### config.mk
export PLATFORM = asap7
export DESIGN_NAME = mod_n_counter
export DESIGN_NICKNAME = d
export VERILOG_FILES = /design/src/rtl/mod_counter_pkg.sv /design/src/rtl/mod_n_counter_next.sv /design/src/rtl/mod_n_counter.sv
export SDC_FILE = /design/constraint.sdc
export NUM_CORES = 1
export LEC_CHECK = 0
export ABC_AREA = 1
export BUFFER_PORTS_ARGS = -buffer_cell BUFx2_ASAP7_75t_R
export CELL_PAD_IN_SITES_DETAIL_PLACEMENT = 1
export CELL_PAD_IN_SITES_GLOBAL_PLACEMENT = 2
export CORE_AREA = 1 1 8.1 5.5
export CORNER = WC
export DETAILED_ROUTE_END_ITERATION = 10
export DIE_AREA = 0 0 9.1 6.5
export GPL_TIMING_DRIVEN = 0
export PLACE_DENSITY_LB_ADDON = 0.25
export SETUP_SLACK_MARGIN = 10.0
export SYNTH_ARGS = -nofsm -noshare
export SYNTH_HDL_FRONTEND = slang
export SYNTH_SLANG_ARGS = --single-unit
### constraint.sdc
# times in ps, capacitances in fF
create_clock -name clock -period 351 [get_ports clock]
set_input_delay 35.1 -clock clock [delete_from_list [all_inputs] [get_ports clock]]
set_output_delay 35.1 -clock clock [all_outputs]
set_load 5 [all_outputs]
### src/rtl/mod_counter_pkg.sv
// Purpose : shared constants, direction type and next-count helper for mod_n_counter.
// Latency : n/a (types and a pure combinational function only).
// Backpr. : n/a.
// Contents: DEF_WIDTH/DEF_MODULUS defaults, dir_t, cnt_ext_t, next_count().
package mod_counter_pkg;

  localparam int unsigned DEF_WIDTH   = 5;
  localparam int unsigned DEF_MODULUS = 9;

  // Wide enough for any supported WIDTH plus one guard bit, so that
  // MODULUS = 2**WIDTH is representable and wraps cleanly.
  localparam int unsigned CNT_EXT_W = 33;

  typedef enum logic {
    DIR_DOWN = 1'b0,
    DIR_UP   = 1'b1
  } dir_t;

  typedef logic [CNT_EXT_W-1:0] cnt_ext_t;

  // Next value of a modulo counter stepping once in direction dir.
  // wrapped is set when the step moves from the terminal value to the start value.
  function automatic cnt_ext_t next_count(input  cnt_ext_t cnt,
                                          input  dir_t     dir,
                                          input  cnt_ext_t modulus,
                                          output logic     wrapped);
    cnt_ext_t last;
    cnt_ext_t nxt;
    last    = modulus - cnt_ext_t'(1);
    wrapped = 1'b0;
    if (dir == DIR_UP) begin
      if (cnt == last) begin
        nxt     = '0;
        wrapped = 1'b1;
      end else begin
        nxt = cnt + cnt_ext_t'(1);
      end
    end else begin
      if (cnt == '0) begin
        nxt     = last;
        wrapped = 1'b1;
      end else begin
        nxt = cnt - cnt_ext_t'(1);
      end
    end
    return nxt;
  endfunction

endpackage

### src/rtl/mod_n_counter_next.sv
// Purpose : combinational next-count, wrap flag, load-value check and terminal-count decode.
// Latency : 0 cycles (pure combinational).
// Backpr. : none; the owner of the registers decides whether to use the results.
// Ports   : count_i, dir_i, load_value_i -> next_o, wrap_o, load_ok_o, tc_o.
module mod_n_counter_next
  import mod_counter_pkg::*;
#(
  parameter int WIDTH   = DEF_WIDTH,
  parameter int MODULUS = DEF_MODULUS
) (
  input  logic [WIDTH-1:0] count_i,
  input  dir_t             dir_i,
  input  logic [WIDTH-1:0] load_value_i,
  output logic [WIDTH-1:0] next_o,
  output logic             wrap_o,
  output logic             load_ok_o,
  output logic             tc_o
);

  // Comparisons use one extra bit so MODULUS = 2**WIDTH does not alias to 0.
  localparam logic [WIDTH:0] MOD_EXT  = (WIDTH+1)'(MODULUS);
  localparam logic [WIDTH:0] LAST_EXT = MOD_EXT - 1'b1;

  always_comb begin
    wrap_o = 1'b0;
    next_o = WIDTH'(next_count(cnt_ext_t'(count_i), dir_i, cnt_ext_t'(MODULUS), wrap_o));
  end

  assign load_ok_o = ({1'b0, load_value_i} < MOD_EXT);

  assign tc_o = (dir_i == DIR_UP) ? ({1'b0, count_i} == LAST_EXT) : (count_i == '0);

endmodule

### src/rtl/mod_n_counter.sv
// Purpose : synchronous modulo-MODULUS counter with preset, checked load and carry for cascading.
// Latency : 1 cycle from sampled control to count/wrap/load_err; tc and carry_out are combinational.
// Backpr. : none; enable is accepted every cycle, carry_out feeds the next stage's enable.
// Ports   : clock, clear (async active-low), enable, preset, load, load_value, [up]
//           -> count, tc, carry_out, wrap, load_err.
// Config  : define MOD_N_COUNTER_UPDOWN_EN to add the up port and down-counting.
module mod_n_counter
  import mod_counter_pkg::*;
#(
  parameter int WIDTH   = DEF_WIDTH,
  parameter int MODULUS = DEF_MODULUS
) (
  input  logic             clock,
  input  logic             clear,
  input  logic             enable,
  input  logic             preset,
  input  logic             load,
  input  logic [WIDTH-1:0] load_value,
`ifdef MOD_N_COUNTER_UPDOWN_EN
  input  logic             up,
`endif
  output logic [WIDTH-1:0] count,
  output logic             tc,
  output logic             carry_out,
  output logic             wrap,
  output logic             load_err
);

  if ((MODULUS < 2) || (64'(MODULUS) > (64'd1 << WIDTH))) begin : g_bad_modulus
    $error("mod_n_counter: MODULUS must satisfy 2 <= MODULUS <= 2**WIDTH");
  end

  localparam logic [WIDTH-1:0] LAST = WIDTH'(MODULUS - 1);

  logic [WIDTH-1:0] count_q, count_d;
  logic             wrap_q, wrap_d;
  logic             load_err_q, load_err_d;

  dir_t             dir;
  logic [WIDTH-1:0] step_val;
  logic             step_wrap;
  logic             load_ok;

`ifdef MOD_N_COUNTER_UPDOWN_EN
  assign dir = up ? DIR_UP : DIR_DOWN;
`else
  assign dir = DIR_UP;
`endif

  mod_n_counter_next #(
    .WIDTH  (WIDTH),
    .MODULUS(MODULUS)
  ) u_next (
    .count_i     (count_q),
    .dir_i       (dir),
    .load_value_i(load_value),
    .next_o      (step_val),
    .wrap_o      (step_wrap),
    .load_ok_o   (load_ok),
    .tc_o        (tc)
  );

  // Priority: preset > load > enable > hold. A rejected load still owns the
  // cycle, so enable is ignored and the count holds.
  always_comb begin
    count_d    = count_q;
    wrap_d     = 1'b0;
    load_err_d = 1'b0;
    if (preset) begin
      count_d = LAST;
    end else if (load) begin
      if (load_ok) begin
        count_d = load_value;
      end else begin
        load_err_d = 1'b1;
      end
    end else if (enable) begin
      count_d = step_val;
      wrap_d  = step_wrap;
    end
  end

  always_ff @(posedge clock or negedge clear) begin
    if (!clear) begin
      count_q    <= '0;
      wrap_q     <= 1'b0;
      load_err_q <= 1'b0;
    end else begin
      count_q    <= count_d;
      wrap_q     <= wrap_d;
      load_err_q <= load_err_d;
    end
  end

  assign count     = count_q;
  assign wrap      = wrap_q;
  assign load_err  = load_err_q;
  assign carry_out = tc & enable;

endmodule

==> impl_metrics.toml, run 1 <==
[power_and_ir_drop]
seq_power_share = 0.243
swShare = 0.435
p_sw_mw = 0.0311
pwr-share-comb = 0.541
intPower_mw = 0.0404
share_clk_of_total_power = 0.216
leakagePower_nw = 134
powerDensity_nw_per_um2 = 5370
peakVddDrop_v = 0.00121

[floorplanning]
ioPinCount = 19
die-height_um = 6.50
row_count = 16
initial_core_util = 0.315
die_w_um = 9.10
dieArea_sq_um = 59.2
coreArea_sq_um = 30.6

[placement]
hpwlAfterDp_um = 167
routabilityCongestion = 0.472
io_buffers = 17

[cts]
htreeDepth = 1
clk_latency_ps = 54
cts_inserted_buffers = 3
cts.sinks = 7
clk_pin_slew_ps = 22
cts_max_path_buffers = 2
root_buffer = "BUFx2"
tritoncts = "done"

[detailed_routing]
maxUsedRoutingLayer = "M5"
drt_wl_total_um = 205
detail_route.wl_per_cell_um = 1.40
dr_wl_m4_um = 15
wl_m3_um = 90
route.layer.m2.wl_um = 87
firstDrtPassIters = 3
drc = 0
viasPerCell = 5.41
drtIter0Drc = 10
drtAntennaViolNets = 0
dr_total_vias = 790

[timing]
rsz0062_at_grt = "yes"
finalHoldViolCount = 0
setup_tns_ps = 0
maxSlewHeadroom = 0.767
fmax_ghz = 2.95
worst_pin_slew_ps = 74.6
skew_ps = 2.83
setup_viol = 0
finalCriticalPeriod_ps = 339
maxSlewViolCount = 0
fin_crit_sh = 0.965

[logic_synthesis]
ys_warn_count = 1
synth-seq-cells = 7
synth_compound_area_frac = 0.250
yosys.area_share.xor_xnor = 0.0333
netlist_area_sq_um = 9.64
post_synth.cell_area_avg_sq_um = 0.125
synth_flop_cell = "DFFASRHQNx1"
synth-adder-area-share = 0
synth_top_area_frac = 0.275
synthCells = 77
ys_async_sr_fraction = 1.00
synth_top_area_cell = "DFFASRHQNx1"
synth_cell_types = 22
synthSimpleGateAreaFrac = 0.322
synth_comb_area_leader = "simple AND/OR/NAND/NOR gates"
synth_area_leaders = "DFFASRHQNx1 (28%), AOI21x1 (12%), NAND2x1 (7.3%), OAI21x1 (7.3%), NAND3x1 (6.7%)"
seq_area_frac_synth = 0.275

[setup_path]
crit_required_ps = 316
startpoint_type = "flop"
cp-end-kind = "output port"
worstPathArrival_ps = 304
path_class = "flop to output port"
cp_max_fo = 3

[grt]
track_usage = 0.0489
first_global_vias = 806
overflow = 0
grt_max_degree = 11
grt_pass1_wl_um = 357

[flow_run]
cap_violations = 0

[cells_and_area]
final_layout_size_suffix_gt1_frac = 0.430
diodes = 0
fin_util = 0.437
finalNetCount = 125
area_delta_synth_final_pct = 38.4

[worst_hold_path]
worst_hold_path_type = "input pin to flop"

[status]
status = "complete, no violations"
-- logic make-up after synthesis --
family          after synthesis
flops                         7
simple gates                 27
buf+inv                      18
xor+xnor                      2
other cells                   1
compound gates               22
-- power by group through the flow --
stage	combinational [mW]	clock [mW]	sequential, mW
finish	0.0388	0.0155	0.0174
global route	0.0406	0.0165	0.0175
CTS	0.0386	0.0157	0.0174
detailed placement	0.0322	0	0.0188
global placement	0.0320	0	0.0188
floorplan	0.0247	0	0.0185
-- cell type report --
cell class	instances	area [sq um]
fillers	222	17.2
multi-input cells	51	6.02
flip-flops and latches	7	2.65
repair buffers	27	2.03
well taps	32	0.933
inverters	17	0.846
tie cells	7	0.306
clock buffers	4	0.292
plain buffers	1	0.262
-- path summary, 6_finish.rpt --
path / startpoint / endpoint / slack [ps] / cells after the start
worst max-delay path: count[2] / carry_out / 12 / 4
worst min-delay path: preset / load_err / 13 / 2
worst max register to register: count[1] / count[2] / 31 / 6
worst min register to register: count[1] / count[1] / 149 / 3
max in group asynchronous: clear / count[0] / 310 / 3
min in group asynchronous: clear / count[4] / 23 / 3
-- routing by layer --
| layer | vias up | global-route usage |
|---|---|---|
| M5 | 0 | 0.0194 |
| M3 | 33 | 0.0857 |
| M1 | 307 | - |
| M2 | 438 | 0.114 |
| M7 | - | 0 |
| M6 | 0 | 0 |
| M4 | 12 | 0.0224 |
-- flip-flops by register name (all words and copies together), names as in the netlist --
register	count
count	5
load_err	1
wrap	1
-- cell usage after synthesis (2+ instances only) --
| library cell | instances |
|---|---|
| INVx1 | 13 |
| AOI21x1 | 10 |
| NAND2x1 | 8 |
| DFFASRHQNx1 | 7 |
| OAI21x1 | 6 |
| AO21x1 | 5 |
| NAND3x1 | 4 |
| NOR2x1 | 4 |
| AND2x2 | 2 |
| AND2x4 | 2 |
| INVx2 | 2 |
| NAND2x2 | 2 |
| NOR3x1 | 2 |
| XOR2x2 | 2 |
-- critical path, cell delays in order, from the launching register on --
cell,delay (ps)
DFFASRHQNx1,111
NAND3x2,44
NOR2x2,26
AND2x4,34
BUFx4f,32
-- per-stage QoR --
| stage | power, mW | area (sq um) | worst slack, ps | hold slack [ps] | std cells |
|---|---|---|---|---|---|
| detailed placement | 0.0510 | 12.1 | 19.1 | 35.8 | 132 |
| global route | 0.0747 | 13.3 | 2.58 | 14.5 | 146 |
| floorplan | 0.0432 | 9.90 | 22.5 | 6.85 | 83 |
| CTS | 0.0717 | 13.3 | 11.2 | 13.2 | 146 |
| global placement | 0.0508 | 12.1 | 21.3 | 35.8 | 132 |
| finish | 0.0716 | 13.3 | 12.2 | 13.0 | 146 |
-- layout by cell type, fill, tap and decap left out, types with 2 or more instances in the layout --
cell type,n
BUFx2,29
INVx2,2
INVx1,13
OAI21x1,6
XOR2x2,2
AOI21x1,10
TIEHIx1,7
DFFASRHQNx1,7
NAND2x2,2
AND2x4,2
AND2x2,2
NOR3x1,2
NAND3x1,3
NOR2x1,3
NAND2x1,8
NOR2x2,2
AO21x1,5
-- timing repair --
action | 4_1_cts | 5_1_grt
setup endpoints to repair | 2 | 3
hold buffers | 2 | 0
pin swaps | 2 | 0
hold endpoints to repair | 7 | 0
resized for setup | 3 | 2
setup buffers | 8 | 0
Note: power is estimated with default switching activity, not from simulation.
==> run 2: changes to the inputs <==
==> constraint.sdc (replaced) <==
# times in ps, capacitances in fF
create_clock -name clock -period 351 [get_ports clock]
set_input_delay 0 -clock clock [delete_from_list [all_inputs] [get_ports clock]]
set_output_delay 0 -clock clock [all_outputs]
set_load 5 [all_outputs]
==> run 2 against run 1 <==
- non-clock buffer count is 2 higher
- sequential share of layout area decreased by 0.087 points
- routed wire length fell by 0.49%
- worst hold slack got worse by 8.6 ps
- first-iteration DRC count rose by 20%
- clock skew grew 0.13 ps
- global-route usage is essentially flat
- maximum frequency increased by 3.1%
- setup slack gained 10 ps
- die area unchanged
- sequential power barely moved
- via count down 5.3%
==> impl_metrics.toml, run 2 (same netlist as run 1, synthesis figures left out) <==
[setup_path]
critPathBufInv = 1
crit_required_ps = 375
r2r_cells = 6
crit_path_start = "count[1]"
critical_path.cell_chain = "BUFx3, NOR2x1, XOR2x2, AOI21x1, NAND2x1, NAND2x1"
slowest_delay_ps = 108
cp-endpoint = "count[2]"
cp-end-kind = "flop"
cp_max_fo = 3
cp_common_cell = "NAND2x1"
cp_num_cells = 6
slowest_stage = "DFFASRHQNx1"
worstReg2RegStart = "count[1]"
r2r_slack_ps = 22
startpoint_type = "flop"
path_class = "flop to flop"
worstPathArrival_ps = 353
r2r_end = "count[2]"
crit_family = "flip-flops"

[cts]
root_buffer = "BUFx2"
clk_pin_slew_ps = 23
tritoncts = "done"
clk_latency_ps = 54
cts.sinks = 7
cts_inserted_buffers = 3
htreeDepth = 1
cts_max_path_buffers = 2

[grt]
first_global_vias = 792
grt_pass1_wl_um = 349
grt_max_degree = 11
track_usage = 0.0485
overflow = 0

[placement]
io_buffers = 17
hpwlAfterDp_um = 167
routabilityCongestion = 0.472
place_inst = 132
postPlaceCellArea_sq_um = 12.1

[flow_run]
cap_violations = 0

[detailed_routing]
drtIter0Drc = 12
route.layer.m2.wl_um = 87
detail_route.wl_per_cell_um = 1.38
drtAntennaViolNets = 0
drc = 0
dr_total_vias = 748
firstDrtPassIters = 2
dr_wl_m4_um = 14
viasPerCell = 5.05
wl_m3_um = 90
drt_wl_total_um = 204

[cells_and_area]
layout_commonest_cell = "BUFx2"
largest_register_ff_count = 5
area_delta_synth_final_pct = 39.0
fin_util = 0.438
final_cell_area_sq_um = 13.4
final_cell_mix = "BUFx2 (31), INVx1 (13), AOI21x1 (10), NAND2x1 (8)"
finalNetCount = 127
instances_no_fill = 148
diodes = 0
final_layout_size_suffix_gt1_frac = 0.431

[timing]
setup_viol = 0
worst_pin_slew_ps = 86.3
maxSlewViolCount = 0
fin_crit_sh = 0.936
fmax_ghz = 3.04
setup_tns_ps = 0
finalCriticalPeriod_ps = 329
maxSlewHeadroom = 0.730
skew_ps = 2.96
finalHoldViolCount = 0
rsz0062_at_grt = "no"

[status]
status = "complete, no violations"

[floorplanning]
initial_core_util = 0.315
die_w_um = 9.10
dieArea_sq_um = 59.2
ioPinCount = 19
row_count = 16
die-height_um = 6.50
coreArea_sq_um = 30.6

[power_and_ir_drop]
peakVddDrop_v = 0.00118
powerDensity_nw_per_um2 = 5240
leakagePower_nw = 133

[worst_hold_path]
worst_hold_path_type = "input pin to flop"
==> run 2: cell types whose count changed in the layout (fill, tap and decap cells not counted) <==
cell	change
BUFx2	+2
BUFx3	+1
BUFx4f	-1
NOR2x1	+1
NOR2x2	-1
==> run 2: area by class of cell <==
| cell class | count | area [sq um] |
|---|---|---|
| Buffer | 1 | 0.262 |
| Inverter | 17 | 0.846 |
| Multi-Input combinational cell | 51 | 5.96 |
| Sequential cell | 7 | 2.65 |
| Fill cell | 217 | 17.2 |
| Tie cell | 7 | 0.306 |
| Clock buffer | 4 | 0.292 |
| Timing Repair Buffer | 29 | 2.14 |
| Tap cell | 32 | 0.933 |
==> run 2: repair_timing <==
| item | 4_1_cts | 5_1_grt |
|---|---|---|
| setup endpoints to repair | 1 | 2 |
| setup buffers | 4 | 1 |
| hold endpoints to repair | 11 | 1 |
| pin swaps | 1 | 0 |
| hold buffers | 6 | 1 |
| gates resized for setup | 0 | 1 |
==> run 2: worst register-to-register path, delay by kind of cell, from the launching register on <==
kind            cells  stage delay (ps)
compound gates      1               19
xor+xnor            1               51
simple gates        3               75
buf+inv             1               45
flops               1              108
==> run 2: worst min path at each step <==
stage	from	end	slack, ps	cells after the start
global route	load_value[4]	count[4]	4	4
finish	load_value[4]	count[4]	4	4
detailed placement	clear	count[4]	0.7	1
floorplan	clear	count[0]	-28	0
global placement	clear	count[4]	0.7	1
CTS	enable	wrap	0.6	3
==> run 2: report_power, final <==
part	internal, mW	leakage, nW	switching [mW]
clock network	0.00891	3.77	0.00672
registers	0.0158	15.1	0.00188
logic	0.0148	114	0.0220
total	0.0395	133	0.0306
==> run 2: per-layer routing <==
| metal | part of all wire | track usage | vias up |
|---|---|---|---|
| M6 | 0 | 0 | 0 |
| M2 | 0.43 | 0.111 | 397 |
| M4 | 0.069 | 0.0224 | 12 |
| M7 | 0 | 0 | - |
| M5 | 0.059 | 0.0209 | 0 |
| M3 | 0.44 | 0.0857 | 27 |
| M1 | - | - | 312 |
==> run 2: stage by stage <==
stage          total power [mW]  hold WS, ps  setup slack (ps)
6_report                 0.0703         4.38              22.4
5_1_grt                  0.0733         4.18              10.6
4_1_cts                  0.0694        0.615              12.4
3_5_place_dp             0.0510        0.743              27.1
3_3_place_gp             0.0508        0.724              27.0
2_1_floorplan            0.0432        -28.2              22.5
==> run 3: changes to the inputs <==
--- a/config.mk
+++ b/config.mk
@@ -9,10 +9,10 @@
 export BUFFER_PORTS_ARGS = -buffer_cell BUFx2_ASAP7_75t_R
 export CELL_PAD_IN_SITES_DETAIL_PLACEMENT = 1
 export CELL_PAD_IN_SITES_GLOBAL_PLACEMENT = 2
-export CORE_AREA = 1 1 8.1 5.5
+export CORE_AREA = 1 1 6.8 7
 export CORNER = WC
 export DETAILED_ROUTE_END_ITERATION = 10
-export DIE_AREA = 0 0 9.1 6.5
+export DIE_AREA = 0 0 7.8 8
 export GPL_TIMING_DRIVEN = 0
 export PLACE_DENSITY_LB_ADDON = 0.25
 export SETUP_SLACK_MARGIN = 10.0
==> run 3 against run 2 <==
- routed wire length fell by 1.5%
- final area grew 1.6%
- register-to-register slack improved by 12 ps
- non-clock buffer count is 1 lower
- first-iteration DRC count stayed put
- worst hold slack got worse by 2.8 ps
- clock power barely moved
- count of clock-buffer cells in the layout unchanged
- die area is 5.5% higher
- final cell count grew 6.1%
- combinational power is 1% lower
- critical path depth down 2
==> impl_metrics.toml, run 3 (same netlist as run 1, synthesis figures left out) <==
[setup_path]
worstReg2RegStart = "count[1]"
path_class = "flop to output port"
cp-endpoint = "carry_out"
r2r_cells = 6
crit_path_start = "count[4]"
cp_max_fo = 3
startpoint_type = "flop"
r2r_slack_ps = 34
crit_required_ps = 351
cp-end-kind = "output port"
worstPathArrival_ps = 327
r2r_end = "count[2]"

[detailed_routing]
viasPerCell = 4.68
detail_route.wl_per_cell_um = 1.28
firstDrtPassIters = 2
dr_total_vias = 734
drt_wl_total_um = 201
drtAntennaViolNets = 0
drc = 0
drtIter0Drc = 12

[grt]
overflow = 0
first_global_vias = 758
grt_pass1_wl_um = 353
track_usage = 0.0459
grt_max_degree = 11

[flow_run]
cap_violations = 0

[cells_and_area]
layout_commonest_cell = "BUFx2"
diodes = 0
nFillCells = 227
multi_input_area_sq_um = 5.96
final_layout_size_suffix_gt1_frac = 0.426
area_delta_synth_final_pct = 41.3
instances_no_fill = 157
seq_area_sq_um = 2.65
largest_register_ff_count = 5
final_cell_mix = "BUFx2 (30), INVx1 (13), AOI21x1 (10), NAND2x1 (8)"
finalNetCount = 126
fin_util = 0.420

[power_and_ir_drop]
peakVddDrop_v = 0.00265
leakagePower_nw = 132
powerDensity_nw_per_um2 = 5100

[floorplanning]
row_count = 21
initial_core_util = 0.297
die-height_um = 8
die_w_um = 7.80
dieArea_sq_um = 62.4
coreArea_sq_um = 32.5
ioPinCount = 19

[cts]
cts_max_path_buffers = 2
root_buffer = "BUFx2"
htreeDepth = 1
cts_inserted_buffers = 3
clk_pin_slew_ps = 22
cts.sinks = 7
tritoncts = "done"
clk_latency_ps = 54

[placement]
hpwlAfterDp_um = 164
io_buffers = 17
place_inst = 142
routabilityCongestion = 0.472

[status]
status = "complete, no violations"

[timing]
setup_tns_ps = 0
fin_crit_sh = 0.931
maxSlewHeadroom = 0.730
skew_ps = 2.78
maxSlewViolCount = 0
worst_pin_slew_ps = 86.3
finalCriticalPeriod_ps = 327
rsz0062_at_grt = "no"
fmax_ghz = 3.06
finalHoldViolCount = 0
setup_viol = 0

[worst_hold_path]
worst_hold_path_type = "input pin to flop"
==> run 3: changes by cell type in the layout (fill, tap and decap cells not counted), sizes merged <==
cell / previous run / this run
BUF: 34 / 33
==> run 3: per-stage QoR <==
| step | setup WS [ps] | total power, mW | cell area (sq um) | hold WS [ps] |
|---|---|---|---|---|
| after global placement | 30.3 | 0.0508 | 12.4 | 1.82 |
| after detailed placement | 28.3 | 0.0510 | 12.4 | 1.80 |
| after floorplan | 22.5 | 0.0432 | 9.90 | -28.2 |
| after global routing | 10.4 | 0.0729 | 13.6 | 0.724 |
| after CTS | 12.1 | 0.0694 | 13.5 | 1.45 |
| final | 24.2 | 0.0695 | 13.6 | 1.57 |
==> run 3: layer usage <==
| layer | track usage | share of wire | up-vias | routed length (um) |
|---|---|---|---|---|
| M1 | - | - | 310 | - |
| M3 | 0.0847 | 0.47 | 32 | 94 |
| M2 | 0.0981 | 0.38 | 384 | 77 |
| M4 | 0.0176 | 0.095 | 8 | 19 |
| M6 | 0 | 0 | 0 | 0 |
| M5 | 0.0265 | 0.045 | 0 | 9 |
| M7 | 0 | 0 | - | 0 |
==> run 3: where the power goes <==
group	internal, mW	switching, mW	leakage, nW
combinational	0.0143	0.0220	113
clock	0.00890	0.00665	3.77
sequential	0.0158	0.00167	15.1
total	0.0390	0.0303	132
==> run 3: how the worst min path moves through the flow <==
stage | endpoint | cells past startpoint | from
3_3_place_gp | load_err | 1 | clear
4_1_cts | count[4] | 4 | load_value[4]
3_5_place_dp | load_err | 1 | clear
2_1_floorplan | count[0] | 0 | clear
5_1_grt | count[4] | 4 | load_value[4]
6_report | count[4] | 4 | load_value[4]
==> run 3: final cells by class <==
class                   instances  area share
well taps                      42      0.0899
flip-flops and latches          7       0.195
multi-input cells              51       0.438
inverters                      17      0.0621
tie cells                       7      0.0225
repair buffers                 28       0.152
plain buffers                   1      0.0193
clock buffers                   4      0.0214
==> run 3: repair_timing <==
action                                  4_1_cts  5_1_grt
setup buffers                                 3        0
pin swaps                                     1        0
hold buffers                                  8        0
endpoints found under the setup margin        1        1
endpoints found under the hold margin        11        0
gates resized for setup                       0        1
==> run 3: critical path, cell delays in order, from the launching register on <==
cell and delay, ps:
DFFASRHQNx1 121, NAND3x2 44, NOR2x2 29, AND2x4 36
BUFx2 41
